### src/rtl/spi_pkg.sv
// Shared types and defaults for the SPI master and its sclk generator.
// Default timing gives rxValid 69 clk cycles after an IDLE accept.
package spi_pkg;

    localparam int unsigned SPI_FRAME_BITS   = 8;
    localparam int unsigned SPI_CLK_DIV_DEF  = 4;
    localparam int unsigned SPI_CS_SETUP_DEF = 4;
    localparam int unsigned SPI_CS_HOLD_DEF  = 2;
    localparam int unsigned SPI_CS_GAP_DEF   = 4;
    localparam int unsigned SPI_TMR_W        = 8;

    typedef enum logic [2:0] {
        ST_IDLE,
        ST_SETUP,
        ST_SHIFT_LO,
        ST_SHIFT_HI,
        ST_WAIT_NEXT,
        ST_HOLD,
        ST_GAP
    } spi_state_e;

    // Chip select is driven low in every state between accept and the end of HOLD.
    function automatic logic spi_cs_active(input spi_state_e s);
        return (s == ST_SETUP) || (s == ST_SHIFT_LO) || (s == ST_SHIFT_HI) ||
               (s == ST_WAIT_NEXT) || (s == ST_HOLD);
    endfunction

endpackage

### src/rtl/spi_sclk_gen.sv
// sclk generator: CLK_DIV-cycle half periods, low phase first whenever run is raised.
// rise_o/fall_o flag the last cycle of a phase, i.e. sclk_o toggles at the next edge.
module spi_sclk_gen
    import spi_pkg::*;
#(
    parameter int unsigned CLK_DIV = SPI_CLK_DIV_DEF
) (
    input  logic clk_i,
    input  logic reset_i,
    input  logic run_i,
    output logic sclk_o,
    output logic rise_o,
    output logic fall_o
);

    localparam int unsigned CW = $clog2(CLK_DIV);
    localparam logic [CW-1:0] CNT_LAST = CW'(CLK_DIV - 1);

    logic [CW-1:0] cnt_q, cnt_d;
    logic          sclk_q, sclk_d;
    logic          toggle;

    assign toggle = run_i && (cnt_q == CNT_LAST);
    assign rise_o = toggle && !sclk_q;
    assign fall_o = toggle && sclk_q;
    assign sclk_o = sclk_q;

    // Holding the counter cleared while idle makes every run start a fresh low phase.
    always_comb begin
        cnt_d  = cnt_q;
        sclk_d = sclk_q;
        if (!run_i) begin
            cnt_d  = '0;
            sclk_d = 1'b0;
        end else if (toggle) begin
            cnt_d  = '0;
            sclk_d = !sclk_q;
        end else begin
            cnt_d = cnt_q + 1'b1;
        end
    end

    always_ff @(posedge clk_i) begin
        if (reset_i) begin
            cnt_q  <= '0;
            sclk_q <= 1'b0;
        end else begin
            cnt_q  <= cnt_d;
            sclk_q <= sclk_d;
        end
    end

endmodule

### src/rtl/spi_master.sv
// Mode-0 MSB-first SPI master; rxValid 1+CS_SETUP+16*CLK_DIV cycles after an IDLE accept.
// Backpressure: txReady only in IDLE/WAIT_NEXT; keepCs holds cs low waiting for the next byte.
module spi_master
    import spi_pkg::*;
#(
    parameter int unsigned CLK_DIV  = SPI_CLK_DIV_DEF,
    parameter int unsigned CS_SETUP = SPI_CS_SETUP_DEF,
    parameter int unsigned CS_HOLD  = SPI_CS_HOLD_DEF,
    parameter int unsigned CS_GAP   = SPI_CS_GAP_DEF
) (
    input  logic                      clk_i,
    input  logic                      reset_i,
    input  logic [SPI_FRAME_BITS-1:0] tx_data_i,
    input  logic                      tx_valid_i,
    input  logic                      keep_cs_i,
    output logic                      tx_ready_o,
    output logic [SPI_FRAME_BITS-1:0] rx_data_o,
    output logic                      rx_valid_o,
    output logic                      busy_o,
    output logic                      sclk_o,
    output logic                      cs_o,
    output logic                      mosi_o,
    input  logic                      miso_i
);

    localparam logic [SPI_TMR_W-1:0] SETUP_LAST = SPI_TMR_W'(CS_SETUP - 1);
    // HOLD also spans the cycle in which the last sclk fall appears, hence no -1.
    localparam logic [SPI_TMR_W-1:0] HOLD_LAST  = SPI_TMR_W'(CS_HOLD);
    localparam logic [SPI_TMR_W-1:0] GAP_LAST   = SPI_TMR_W'(CS_GAP - 1);

    spi_state_e                state_q, state_d;
    logic [SPI_FRAME_BITS-1:0] tx_sr_q, tx_sr_d;
    logic [SPI_FRAME_BITS-1:0] rx_sr_q, rx_sr_d;
    logic [SPI_FRAME_BITS-1:0] rx_data_q, rx_data_d;
    logic                      rx_valid_q, rx_valid_d;
    logic                      keep_q, keep_d;
    logic                      cs_q, cs_d;
    logic [2:0]                bit_q, bit_d;
    logic [SPI_TMR_W-1:0]      tmr_q, tmr_d;

    logic sclk_run;
    logic sclk_rise;
    logic sclk_fall;
    logic accept;

    assign sclk_run   = (state_q == ST_SHIFT_LO) || (state_q == ST_SHIFT_HI);
    assign tx_ready_o = !reset_i && ((state_q == ST_IDLE) || (state_q == ST_WAIT_NEXT));
    assign accept     = tx_valid_i && tx_ready_o;
    assign busy_o     = (state_q != ST_IDLE);
    assign rx_data_o  = rx_data_q;
    assign rx_valid_o = rx_valid_q;
    assign cs_o       = cs_q;
    assign mosi_o     = tx_sr_q[SPI_FRAME_BITS-1];

    spi_sclk_gen #(
        .CLK_DIV (CLK_DIV)
    ) u_sclk_gen (
        .clk_i   (clk_i),
        .reset_i (reset_i),
        .run_i   (sclk_run),
        .sclk_o  (sclk_o),
        .rise_o  (sclk_rise),
        .fall_o  (sclk_fall)
    );

    always_comb begin
        state_d    = state_q;
        tx_sr_d    = tx_sr_q;
        rx_sr_d    = rx_sr_q;
        rx_data_d  = rx_data_q;
        rx_valid_d = 1'b0;
        keep_d     = keep_q;
        bit_d      = bit_q;
        tmr_d      = tmr_q;

        case (state_q)
            ST_IDLE: begin
                if (accept) begin
                    tx_sr_d = tx_data_i;
                    keep_d  = keep_cs_i;
                    bit_d   = '0;
                    tmr_d   = '0;
                    state_d = ST_SETUP;
                end
            end
            ST_SETUP: begin
                if (tmr_q == SETUP_LAST) begin
                    tmr_d   = '0;
                    state_d = ST_SHIFT_LO;
                end else begin
                    tmr_d = tmr_q + 1'b1;
                end
            end
            ST_SHIFT_LO: begin
                if (sclk_rise) begin
                    rx_sr_d = {rx_sr_q[SPI_FRAME_BITS-2:0], miso_i};
                    state_d = ST_SHIFT_HI;
                end
            end
            ST_SHIFT_HI: begin
                if (sclk_fall) begin
                    bit_d = bit_q + 3'd1;
                    if (bit_q == 3'd7) begin
                        // Last bit stays on mosi; the frame is complete.
                        rx_data_d  = rx_sr_q;
                        rx_valid_d = 1'b1;
                        tmr_d      = '0;
                        state_d    = keep_q ? ST_WAIT_NEXT : ST_HOLD;
                    end else begin
                        tx_sr_d = {tx_sr_q[SPI_FRAME_BITS-2:0], 1'b0};
                        state_d = ST_SHIFT_LO;
                    end
                end
            end
            ST_WAIT_NEXT: begin
                if (accept) begin
                    tx_sr_d = tx_data_i;
                    keep_d  = keep_cs_i;
                    bit_d   = '0;
                    state_d = ST_SHIFT_LO;
                end
            end
            ST_HOLD: begin
                if (tmr_q == HOLD_LAST) begin
                    tmr_d   = '0;
                    tx_sr_d = '0;
                    state_d = ST_GAP;
                end else begin
                    tmr_d = tmr_q + 1'b1;
                end
            end
            ST_GAP: begin
                if (tmr_q == GAP_LAST) begin
                    tmr_d   = '0;
                    state_d = ST_IDLE;
                end else begin
                    tmr_d = tmr_q + 1'b1;
                end
            end
            default: begin
                state_d = ST_IDLE;
            end
        endcase

        cs_d = !spi_cs_active(state_d);
    end

    always_ff @(posedge clk_i) begin
        if (reset_i) begin
            state_q    <= ST_IDLE;
            tx_sr_q    <= '0;
            rx_sr_q    <= '0;
            rx_data_q  <= '0;
            rx_valid_q <= 1'b0;
            keep_q     <= 1'b0;
            cs_q       <= 1'b1;
            bit_q      <= '0;
            tmr_q      <= '0;
        end else begin
            state_q    <= state_d;
            tx_sr_q    <= tx_sr_d;
            rx_sr_q    <= rx_sr_d;
            rx_data_q  <= rx_data_d;
            rx_valid_q <= rx_valid_d;
            keep_q     <= keep_d;
            cs_q       <= cs_d;
            bit_q      <= bit_d;
            tmr_q      <= tmr_d;
        end
    end

endmodule
### config.mk
export PLATFORM = ihp-sg13g2
export DESIGN_NAME = spi_master
export DESIGN_NICKNAME = d
export VERILOG_FILES = /design/src/rtl/spi_pkg.sv /design/src/rtl/spi_sclk_gen.sv /design/src/rtl/spi_master.sv
export SDC_FILE = /design/constraint.sdc
export NUM_CORES = 1
export LEC_CHECK = 0
export BUFFER_PORTS_ARGS = -buffer_cell sg13g2_buf_2
export CORE_MARGIN = 24
export CORE_UTILIZATION = 50
export CTS_BUF_LIST = sg13g2_buf_8 sg13g2_buf_16
export CTS_CLUSTER_SIZE = 6
export DETAILED_ROUTE_END_ITERATION = 8
export GPL_ROUTABILITY_DRIVEN = 0
export PLACE_DENSITY = 0.77
export SKIP_CTS_REPAIR_TIMING = 1
export SLEW_MARGIN = 10
export SYNTH_ARGS = -nofsm -noshare
export SYNTH_HDL_FRONTEND = slang
export SYNTH_SLANG_ARGS = --single-unit
### constraint.sdc
create_clock -name clk_i -period 1 [get_ports clk_i]
set_input_delay 0.05 -clock clk_i [delete_from_list [all_inputs] [get_ports clk_i]]
set_output_delay 0.05 -clock clk_i [all_outputs]
set_load 0.01 [all_outputs]
==> results.toml, run 1 <==
[setup_path]
cp_top_family = "simple AND/OR/NAND/NOR gates"
rr_worst_depth = 7
crit_chain = "nor4_2, nand4_1, a22oi_1, and2_2, buf_8, and2_1, nor3_2"
start_kind = "flop"
slowest_delay_ps = 200
worstReg2RegStart = "tmr_q[3]$_SDFFE_PP0P_"
r2r_slack_ps = -190
cp-end-kind = "flop"
required_ps = 1040
r2r_end = "tx_sr_q[2]$_SDFFE_PP0P_"
crit_type = "reg -> reg"
critPathBufInv = 1
arrival_ps = 1230
worst_path_max_delay_cell = "nor4_2"
critPathMaxFanout = 8

[timing]
final-hold-violation-count = 0
fmax_ghz = 0.840
tightest_slew_ps = 251
grt_setup_unrepaired = "yes"
drv_fanout = 0
setup_violations = 30
period_share = 1.19
min_period_ps = 1190
layout_setup_ws_ps = -191
finalSetupTns_ps = -2590
maxSlewHeadroom = 0.900
drv_slew = 0
fin_skew_ps = 3.31

[floorplan]
nWellTaps = 0
start_util = 0.533
coreArea_um2 = 8010
boundaryPins = 27
die_h_um = 140
die_area_um2 = 19700
fp.dieW_um = 140
rows = 23

[synth]
synth-seq-area-share = 0.504
synth-seq-cells = 44
ys_types = 34
syn_inst = 262
synth.area.top_cells = "dfrbpq_1 50%, a21oi_1 7.2%, nand2_1 7.0%"
avgSynthCellArea_um2 = 16.3
ys.flop_type = "dfrbpq_1"
yosysWarnings = 1
yosysTopAreaCellShare = 0.504
synth_top_area_cell = "dfrbpq_1"
synth_area_um2 = 4270

[power_and_ir_drop]
comb_power_share = 0.064
power_density_nw_per_um2 = 652
p_leak_uw = 0.176
p_int_uw = 3210
clkPwrFrac = 0.297
p_seq_frac = 0.640
swShare = 0.158
vdd_drop_max_uv = 5190
power.switching_uw = 602

[clock_network]
clock_latency_ps = 170
cts_tree = "built"
ctsHtreeMaxLevel = 3
cts.clk_slew.worst_paths_ps = 30
cts_buffer_depth = 2
cts_made_buffers = 9
clock-sinks = 44
cts_root_buf = "buf_8"

[detailed_routing]
ant_nets = 0
dr_total_vias = 2196
drtPass1Iterations = 4
via_per_inst = 5.37
wl_um = 8350
drc = 0
drt_first_iter_violations = 151
wl_metal3_um = 3140
top_layer = "Metal4"
metal4_length_um = 430
wl_per_cell_um = 20.4
drt-metal2-wl_um = 4780

[global_route]
grt_pass1_wl_um = 12500
antenna_found_initial = 0
grt_start_max_net_pins = 9
track_usage = 0.0562
gr-total-overflow = 0
grt_pass1_vias = 2130

[place]
place_inst = 388
port_buffers = 26
dp_hpwl_um = 6040

[finish]
syn2layout_area_growth_pct = 36.6
seq_area_um2 = 2170
layout.nets = 420
multi_input_area_um2 = 2070
drive_above_1_share = 0.323
fillerInstances = 355
n_antenna_cell = 0
stdcell_count = 409

[worst_hold_path]
holdPathEnd = "keep_q$_SDFFE_PP0P_"
hold_depth = 3
min-delay-start = "keep_cs_i"
hp-class = "in -> reg"

[status]
violations = "negative setup slack"
status = "finished, violations left"

[run]
cap_viol_max_count = 0
==> registers in the layout, summed over array words and instances (netlist names) <==
register           cells
bit_q                  3
cs_o                   1
keep_q                 1
rx_data_o              8
rx_sr_q                8
rx_valid_o             1
state_q                3
tmr_q                  8
tx_sr_q                8
u_sclk_gen.cnt_q       2
u_sclk_gen.sclk_o      1
==> kinds of logic after synthesis <==
| kind of cell | count (synthesis) | synth area share |
|---|---|---|
| xor+xnor | 3 | 0.0102 |
| compound gates | 57 | 0.130 |
| other cells | 1 | 0.00170 |
| mux | 2 | 0.00849 |
| buf+inv | 25 | 0.0645 |
| simple gates | 130 | 0.280 |
| flops | 44 | 0.504 |
==> cell usage in the layout, fill, tap and decap left out, types with 2 or more instances in the layout <==
cell / synthesis / routed
a21o_1: 2 / 2
a21oi_1: 34 / 18
a21oi_2: 0 / 16
a221oi_1: 3 / 3
a22oi_1: 9 / 9
and2_1: 13 / 10
and2_2: 0 / 3
and3_1: 4 / 3
buf_1: 5 / 61
buf_2: 5 / 36
buf_8: 3 / 18
dfrbpq_1: 44 / 37
dfrbpq_2: 0 / 7
inv_1: 9 / 13
mux2_1: 2 / 2
nand2_1: 41 / 20
nand2_2: 0 / 21
nand2b_1: 3 / 3
nand2b_2: 2 / 2
nand3_1: 8 / 8
nand4_1: 2 / 2
nor2_1: 21 / 10
nor2_2: 1 / 12
nor2b_1: 6 / 5
nor3_1: 9 / 6
nor3_2: 9 / 12
o21ai_1: 9 / 9
or2_1: 4 / 4
or3_1: 3 / 2
tiehi: 1 / 44
xnor2_1: 2 / 2
==> stage by stage <==
step / util / setup WS, ps / total power, uW / cell area, um^2 / hold slack, ps
final: 0.728 / -191 / 3810 / 5840 / 55.3
after global routing: 0.728 / -296 / 3930 / 5840 / 40.3
after CTS: 0.680 / -209 / 3790 / 5450 / 40.8
after detailed placement: 0.651 / -198 / 2660 / 5210 / 229
after global placement: 0.651 / -136 / 2660 / 5210 / 213
after floorplan: - / -108 / 2610 / 4640 / 146
==> Yosys cell counts (3+ instances only) <==
cell type  instances
dfrbpq_1          44
nand2b_1           3
nand3_1            8
or2_1              4
and3_1             4
a21oi_1           34
a221oi_1           3
nor3_1             9
and2_1            13
nor2b_1            6
or3_1              3
buf_1              5
nor3_2             9
inv_1              9
buf_2              5
nand2_1           41
a22oi_1            9
o21ai_1            9
nor2_1            21
buf_8              3
==> how the worst max path moves through the flow <==
stage / startpoint / to / slack (ps) / depth (start not counted)
global route: tmr_q[3]$_SDFFE_PP0P_ / cs_o$_SDFF_PP1_ / -300 / 7
finish: tmr_q[3]$_SDFFE_PP0P_ / tx_sr_q[2]$_SDFFE_PP0P_ / -190 / 7
floorplan: u_sclk_gen.sclk_o$_SDFFE_PP0P_ / tmr_q[0]$_SDFFE_PP0P_ / -110 / 7
detailed placement: tmr_q[7]$_SDFFE_PP0P_ / tx_sr_q[7]$_SDFFE_PP0P_ / -200 / 7
CTS: tmr_q[7]$_SDFFE_PP0P_ / tx_sr_q[7]$_SDFFE_PP0P_ / -210 / 7
global placement: tmr_q[7]$_SDFFE_PP0P_ / cs_o$_SDFF_PP1_ / -140 / 7
==> power by group through the flow <==
stage	Sequential, uW	Clock [uW]	Combinational (uW)
6_report	2440	1130	242
3_5_place_dp	2450	0	208
2_1_floorplan	2450	0	158
3_3_place_gp	2450	0	203
5_1_grt	2440	1230	265
4_1_cts	2430	1150	210
==> worst register-to-register path, stage by stage (launching register included) <==
cell and delay [ps]:
dfrbpq_2 180, nor4_2 200, nand4_1 160, a22oi_1 130
and2_2 170, buf_8 100, and2_1 100, nor3_2 30
==> layout make-up <==
cell class / count / area share
clock buffer: 9 / 0.0364
clock inverter: 4 / 0.00373
inverter: 9 / 0.00839
multi-input combinational: 192 / 0.355
sequential: 44 / 0.371
tie: 44 / 0.0547
timing repair buffer: 107 / 0.171
==> metal layers <==
| layer | up-vias | global-route usage |
|---|---|---|
| Metal1 | 1181 | - |
| Metal2 | 933 | 0.152 |
| Metal3 | 82 | 0.0810 |
| Metal4 | 0 | 0 |
| Metal5 | - | 0 |
No activity file was read; power rests on OpenSTA's default activity.
==> run 2, diff against run 1 <==
--- a/config.mk
+++ b/config.mk
@@ -5,16 +5,16 @@
 export SDC_FILE = /design/constraint.sdc
 export NUM_CORES = 1
 export LEC_CHECK = 0
+export ABC_AREA = 1
 export BUFFER_PORTS_ARGS = -buffer_cell sg13g2_buf_2
 export CORE_MARGIN = 24
 export CORE_UTILIZATION = 50
-export CTS_BUF_LIST = sg13g2_buf_8 sg13g2_buf_16
 export CTS_CLUSTER_SIZE = 6
 export DETAILED_ROUTE_END_ITERATION = 8
 export GPL_ROUTABILITY_DRIVEN = 0
 export PLACE_DENSITY = 0.77
 export SKIP_CTS_REPAIR_TIMING = 1
-export SLEW_MARGIN = 10
+export SLEW_MARGIN = 20
 export SYNTH_ARGS = -nofsm -noshare
 export SYNTH_HDL_FRONTEND = slang
 export SYNTH_SLANG_ARGS = --single-unit
==> run 2 against run 1 <==
The flow still finishes with violations (negative setup slack). Sequential share of layout area rose by 0.12 points. Worst setup slack improved by 11 ps. Combinational power rose by 32%. Die area fell by 1.3%. Wire length fell by 2.2%. Total power fell by 7.3%. Critical path depth rose by 3. Sequential cell count did not move. Utilization rose by 0.36 points. Register-to-register slack barely moved. Worst hold slack got worse by 31 ps. Sequential power barely moved. Largest power group unchanged.
==> results.toml, run 2 <==
[status]
status = "finished, violations left"
violations = "negative setup slack"

[synth]
ys.flop_type = "dfrbpq_1"
yosysTopAreaCellShare = 0.515
ys_types = 25
synth-seq-cells = 44
synth.area.top_cells = "dfrbpq_1 51%, nor2_1 8.0%, a21oi_1 7.1%"
syn_inst = 282
synth_area_um2 = 4190
synth_common_cells = "46 x nor2_1, 44 x dfrbpq_1, 36 x inv_1"
yosysWarnings = 1
synth_most_common_cell = "nor2_1"
synth_top_area_cell = "dfrbpq_1"
avgSynthCellArea_um2 = 14.8
synth-seq-area-share = 0.515

[finish]
syn2layout_area_growth_pct = 38.6
final_common_cell = "buf_1"
seq_area_um2 = 2160
n_antenna_cell = 0
fillerInstances = 368
layout.nets = 455
drive_above_1_share = 0.282
design_area_um2 = 5800
multi_input_area_um2 = 1860
final_cell_mix = "69 x buf_1, 44 x tiehi, 40 x dfrbpq_1, 38 x buf_2, 37 x inv_1"

[timing]
layout_setup_ws_ps = -180
grt_setup_unrepaired = "yes"
maxSlewHeadroom = 0.920
fin_skew_ps = 6.14
final-hold-violation-count = 0
hold_slack_ps = 24.0
drv_slew = 0
tightest_slew_ps = 201
fmax_ghz = 0.848
min_period_ps = 1180
drv_fanout = 0
period_share = 1.18
setup_violations = 38

[detailed_routing]
wl_um = 8170
wl_metal3_um = 3340
drc = 0
via_per_inst = 5.04
metal4_length_um = 286
wl_per_cell_um = 18.3
dr_total_vias = 2253
drt_first_iter_violations = 123
ant_nets = 0
drtPass1Iterations = 4
drt-metal2-wl_um = 4530

[setup_path]
slowest_delay_ps = 200
cpMostUsedCell = "nand2_2"
required_ps = 1120
cp-end-kind = "flop"
r2r_end = "tmr_q[7]$_SDFFE_PP0P_"
rr_worst_depth = 10
arrival_ps = 1300
start_kind = "flop"
worstReg2RegStart = "state_q[0]$_SDFF_PP0_"
cp_top_family = "simple AND/OR/NAND/NOR gates"
crit_chain = "buf_2, nor2_2, nand3_1, inv_1, o21ai_1, nor2b_2, buf_1, a21oi_2, nand2_2, nand2_2"
r2r_slack_ps = -180
critPathMaxFanout = 5
worst_path_max_delay_cell = "dfrbpq_2"
critPathBufInv = 3
crit_type = "reg -> reg"

[global_route]
gr-total-overflow = 0
grt_pass1_wl_um = 12600
antenna_found_initial = 0
grt_pass1_vias = 2177
grt_start_max_net_pins = 9
track_usage = 0.0569

[power_and_ir_drop]
clkPwrFrac = 0.221
p_int_uw = 2930
p_leak_uw = 0.167
comb_power_share = 0.091
power_uw = 3530
swShare = 0.170
p_seq_frac = 0.689
power_density_nw_per_um2 = 608
vdd_drop_max_uv = 6090
power.switching_uw = 600

[run]
cap_viol_max_count = 0

[floorplan]
rows = 23
die_h_um = 140
die_area_um2 = 19500
boundaryPins = 27
start_util = 0.528
coreArea_um2 = 7930
nWellTaps = 0
fp.dieW_um = 140

[worst_hold_path]
holdPathEnd = "tmr_q[5]$_SDFFE_PP0P_"
min-delay-start = "reset_i"
hold_depth = 4
hp-class = "in -> reg"

[clock_network]
clock-sinks = 44
cts.clk_slew.worst_paths_ps = 50
cts_made_buffers = 9
cts_buffer_depth = 2
cts_root_buf = "buf_4"
cts_tree = "built"
ctsHtreeMaxLevel = 3
clock_latency_ps = 230

[place]
port_buffers = 26
dpl_cell_area_um2 = 5190
dp_hpwl_um = 6010
-- run 2: cell count changes after synthesis, sizes merged, moves of 8 or more --
cell / change
nand2: -8
o21ai: +13
inv: +29
nor2: +33
and2: -13
nor3: -9
-- run 2: how the worst max path moves through the flow --
| stage | from | endpoint | slack [ps] | cells past startpoint |
|---|---|---|---|---|
| global placement | tmr_q[7]$_SDFFE_PP0P_ | cs_o$_SDFF_PP1_ | -160 | 12 |
| floorplan | state_q[2]$_SDFF_PP0_ | tmr_q[4]$_SDFFE_PP0P_ | -110 | 10 |
| finish | state_q[0]$_SDFF_PP0_ | tmr_q[7]$_SDFFE_PP0P_ | -180 | 10 |
| global route | state_q[0]$_SDFF_PP0_ | tmr_q[7]$_SDFFE_PP0P_ | -250 | 10 |
| CTS | tmr_q[7]$_SDFFE_PP0P_ | cs_o$_SDFF_PP1_ | -190 | 12 |
| detailed placement | tmr_q[7]$_SDFFE_PP0P_ | cs_o$_SDFF_PP1_ | -160 | 12 |
-- run 2: cell type report --
cell class / count / area share
Multi-Input combinational cell: 190 / 0.320
Sequential cell: 44 / 0.373
Clock buffer: 12 / 0.0263
Tie cell: 44 / 0.0550
Timing Repair Buffer: 115 / 0.183
Clock inverter: 4 / 0.00375
Inverter: 38 / 0.0391
-- run 2: layer usage --
layer / vias up / share of wire / global-route usage
Metal5: - / 0 / 0
Metal4: 0 / 0.035 / 0
Metal3: 44 / 0.41 / 0.0854
Metal2: 981 / 0.56 / 0.150
Metal1: 1228 / - / -
-- run 2: kinds of logic after synthesis --
family / share of synthesized area
AND/OR/NAND/NOR: 0.247
other: 0.00173
buffers and inverters: 0.0789
AO/OA/AOI/OAI: 0.158
flip-flops: 0.515
-- run 2: power by group through the flow --
| stage | clock network [uW] | registers [uW] | logic (uW) |
|---|---|---|---|
| after global placement | 0 | 2460 | 267 |
| after floorplan | 0 | 2460 | 180 |
| after detailed placement | 0 | 2460 | 271 |
| final | 780 | 2430 | 320 |
| after global routing | 877 | 2430 | 356 |
| after CTS | 806 | 2430 | 273 |
-- run 2: per-stage QoR --
stage | utilization | setup slack (ps) | setup TNS (ps) | instances
after floorplan | - | -107 | -1230 | 325
after global placement | 0.654 | -156 | -2630 | 414
after detailed placement | 0.654 | -159 | -3780 | 414
after CTS | 0.676 | -188 | -4720 | 430
after global routing | 0.732 | -253 | -6430 | 447
final | 0.732 | -180 | -3570 | 447
-- run 2: worst reg2reg max path, delay by kind of cell (launching register included) --
kind / cells / stage delay [ps]
AND/OR/NAND/NOR: 5 / 440
flip-flops: 1 / 200
AO/OA/AOI/OAI: 2 / 160
buffers and inverters: 3 / 280
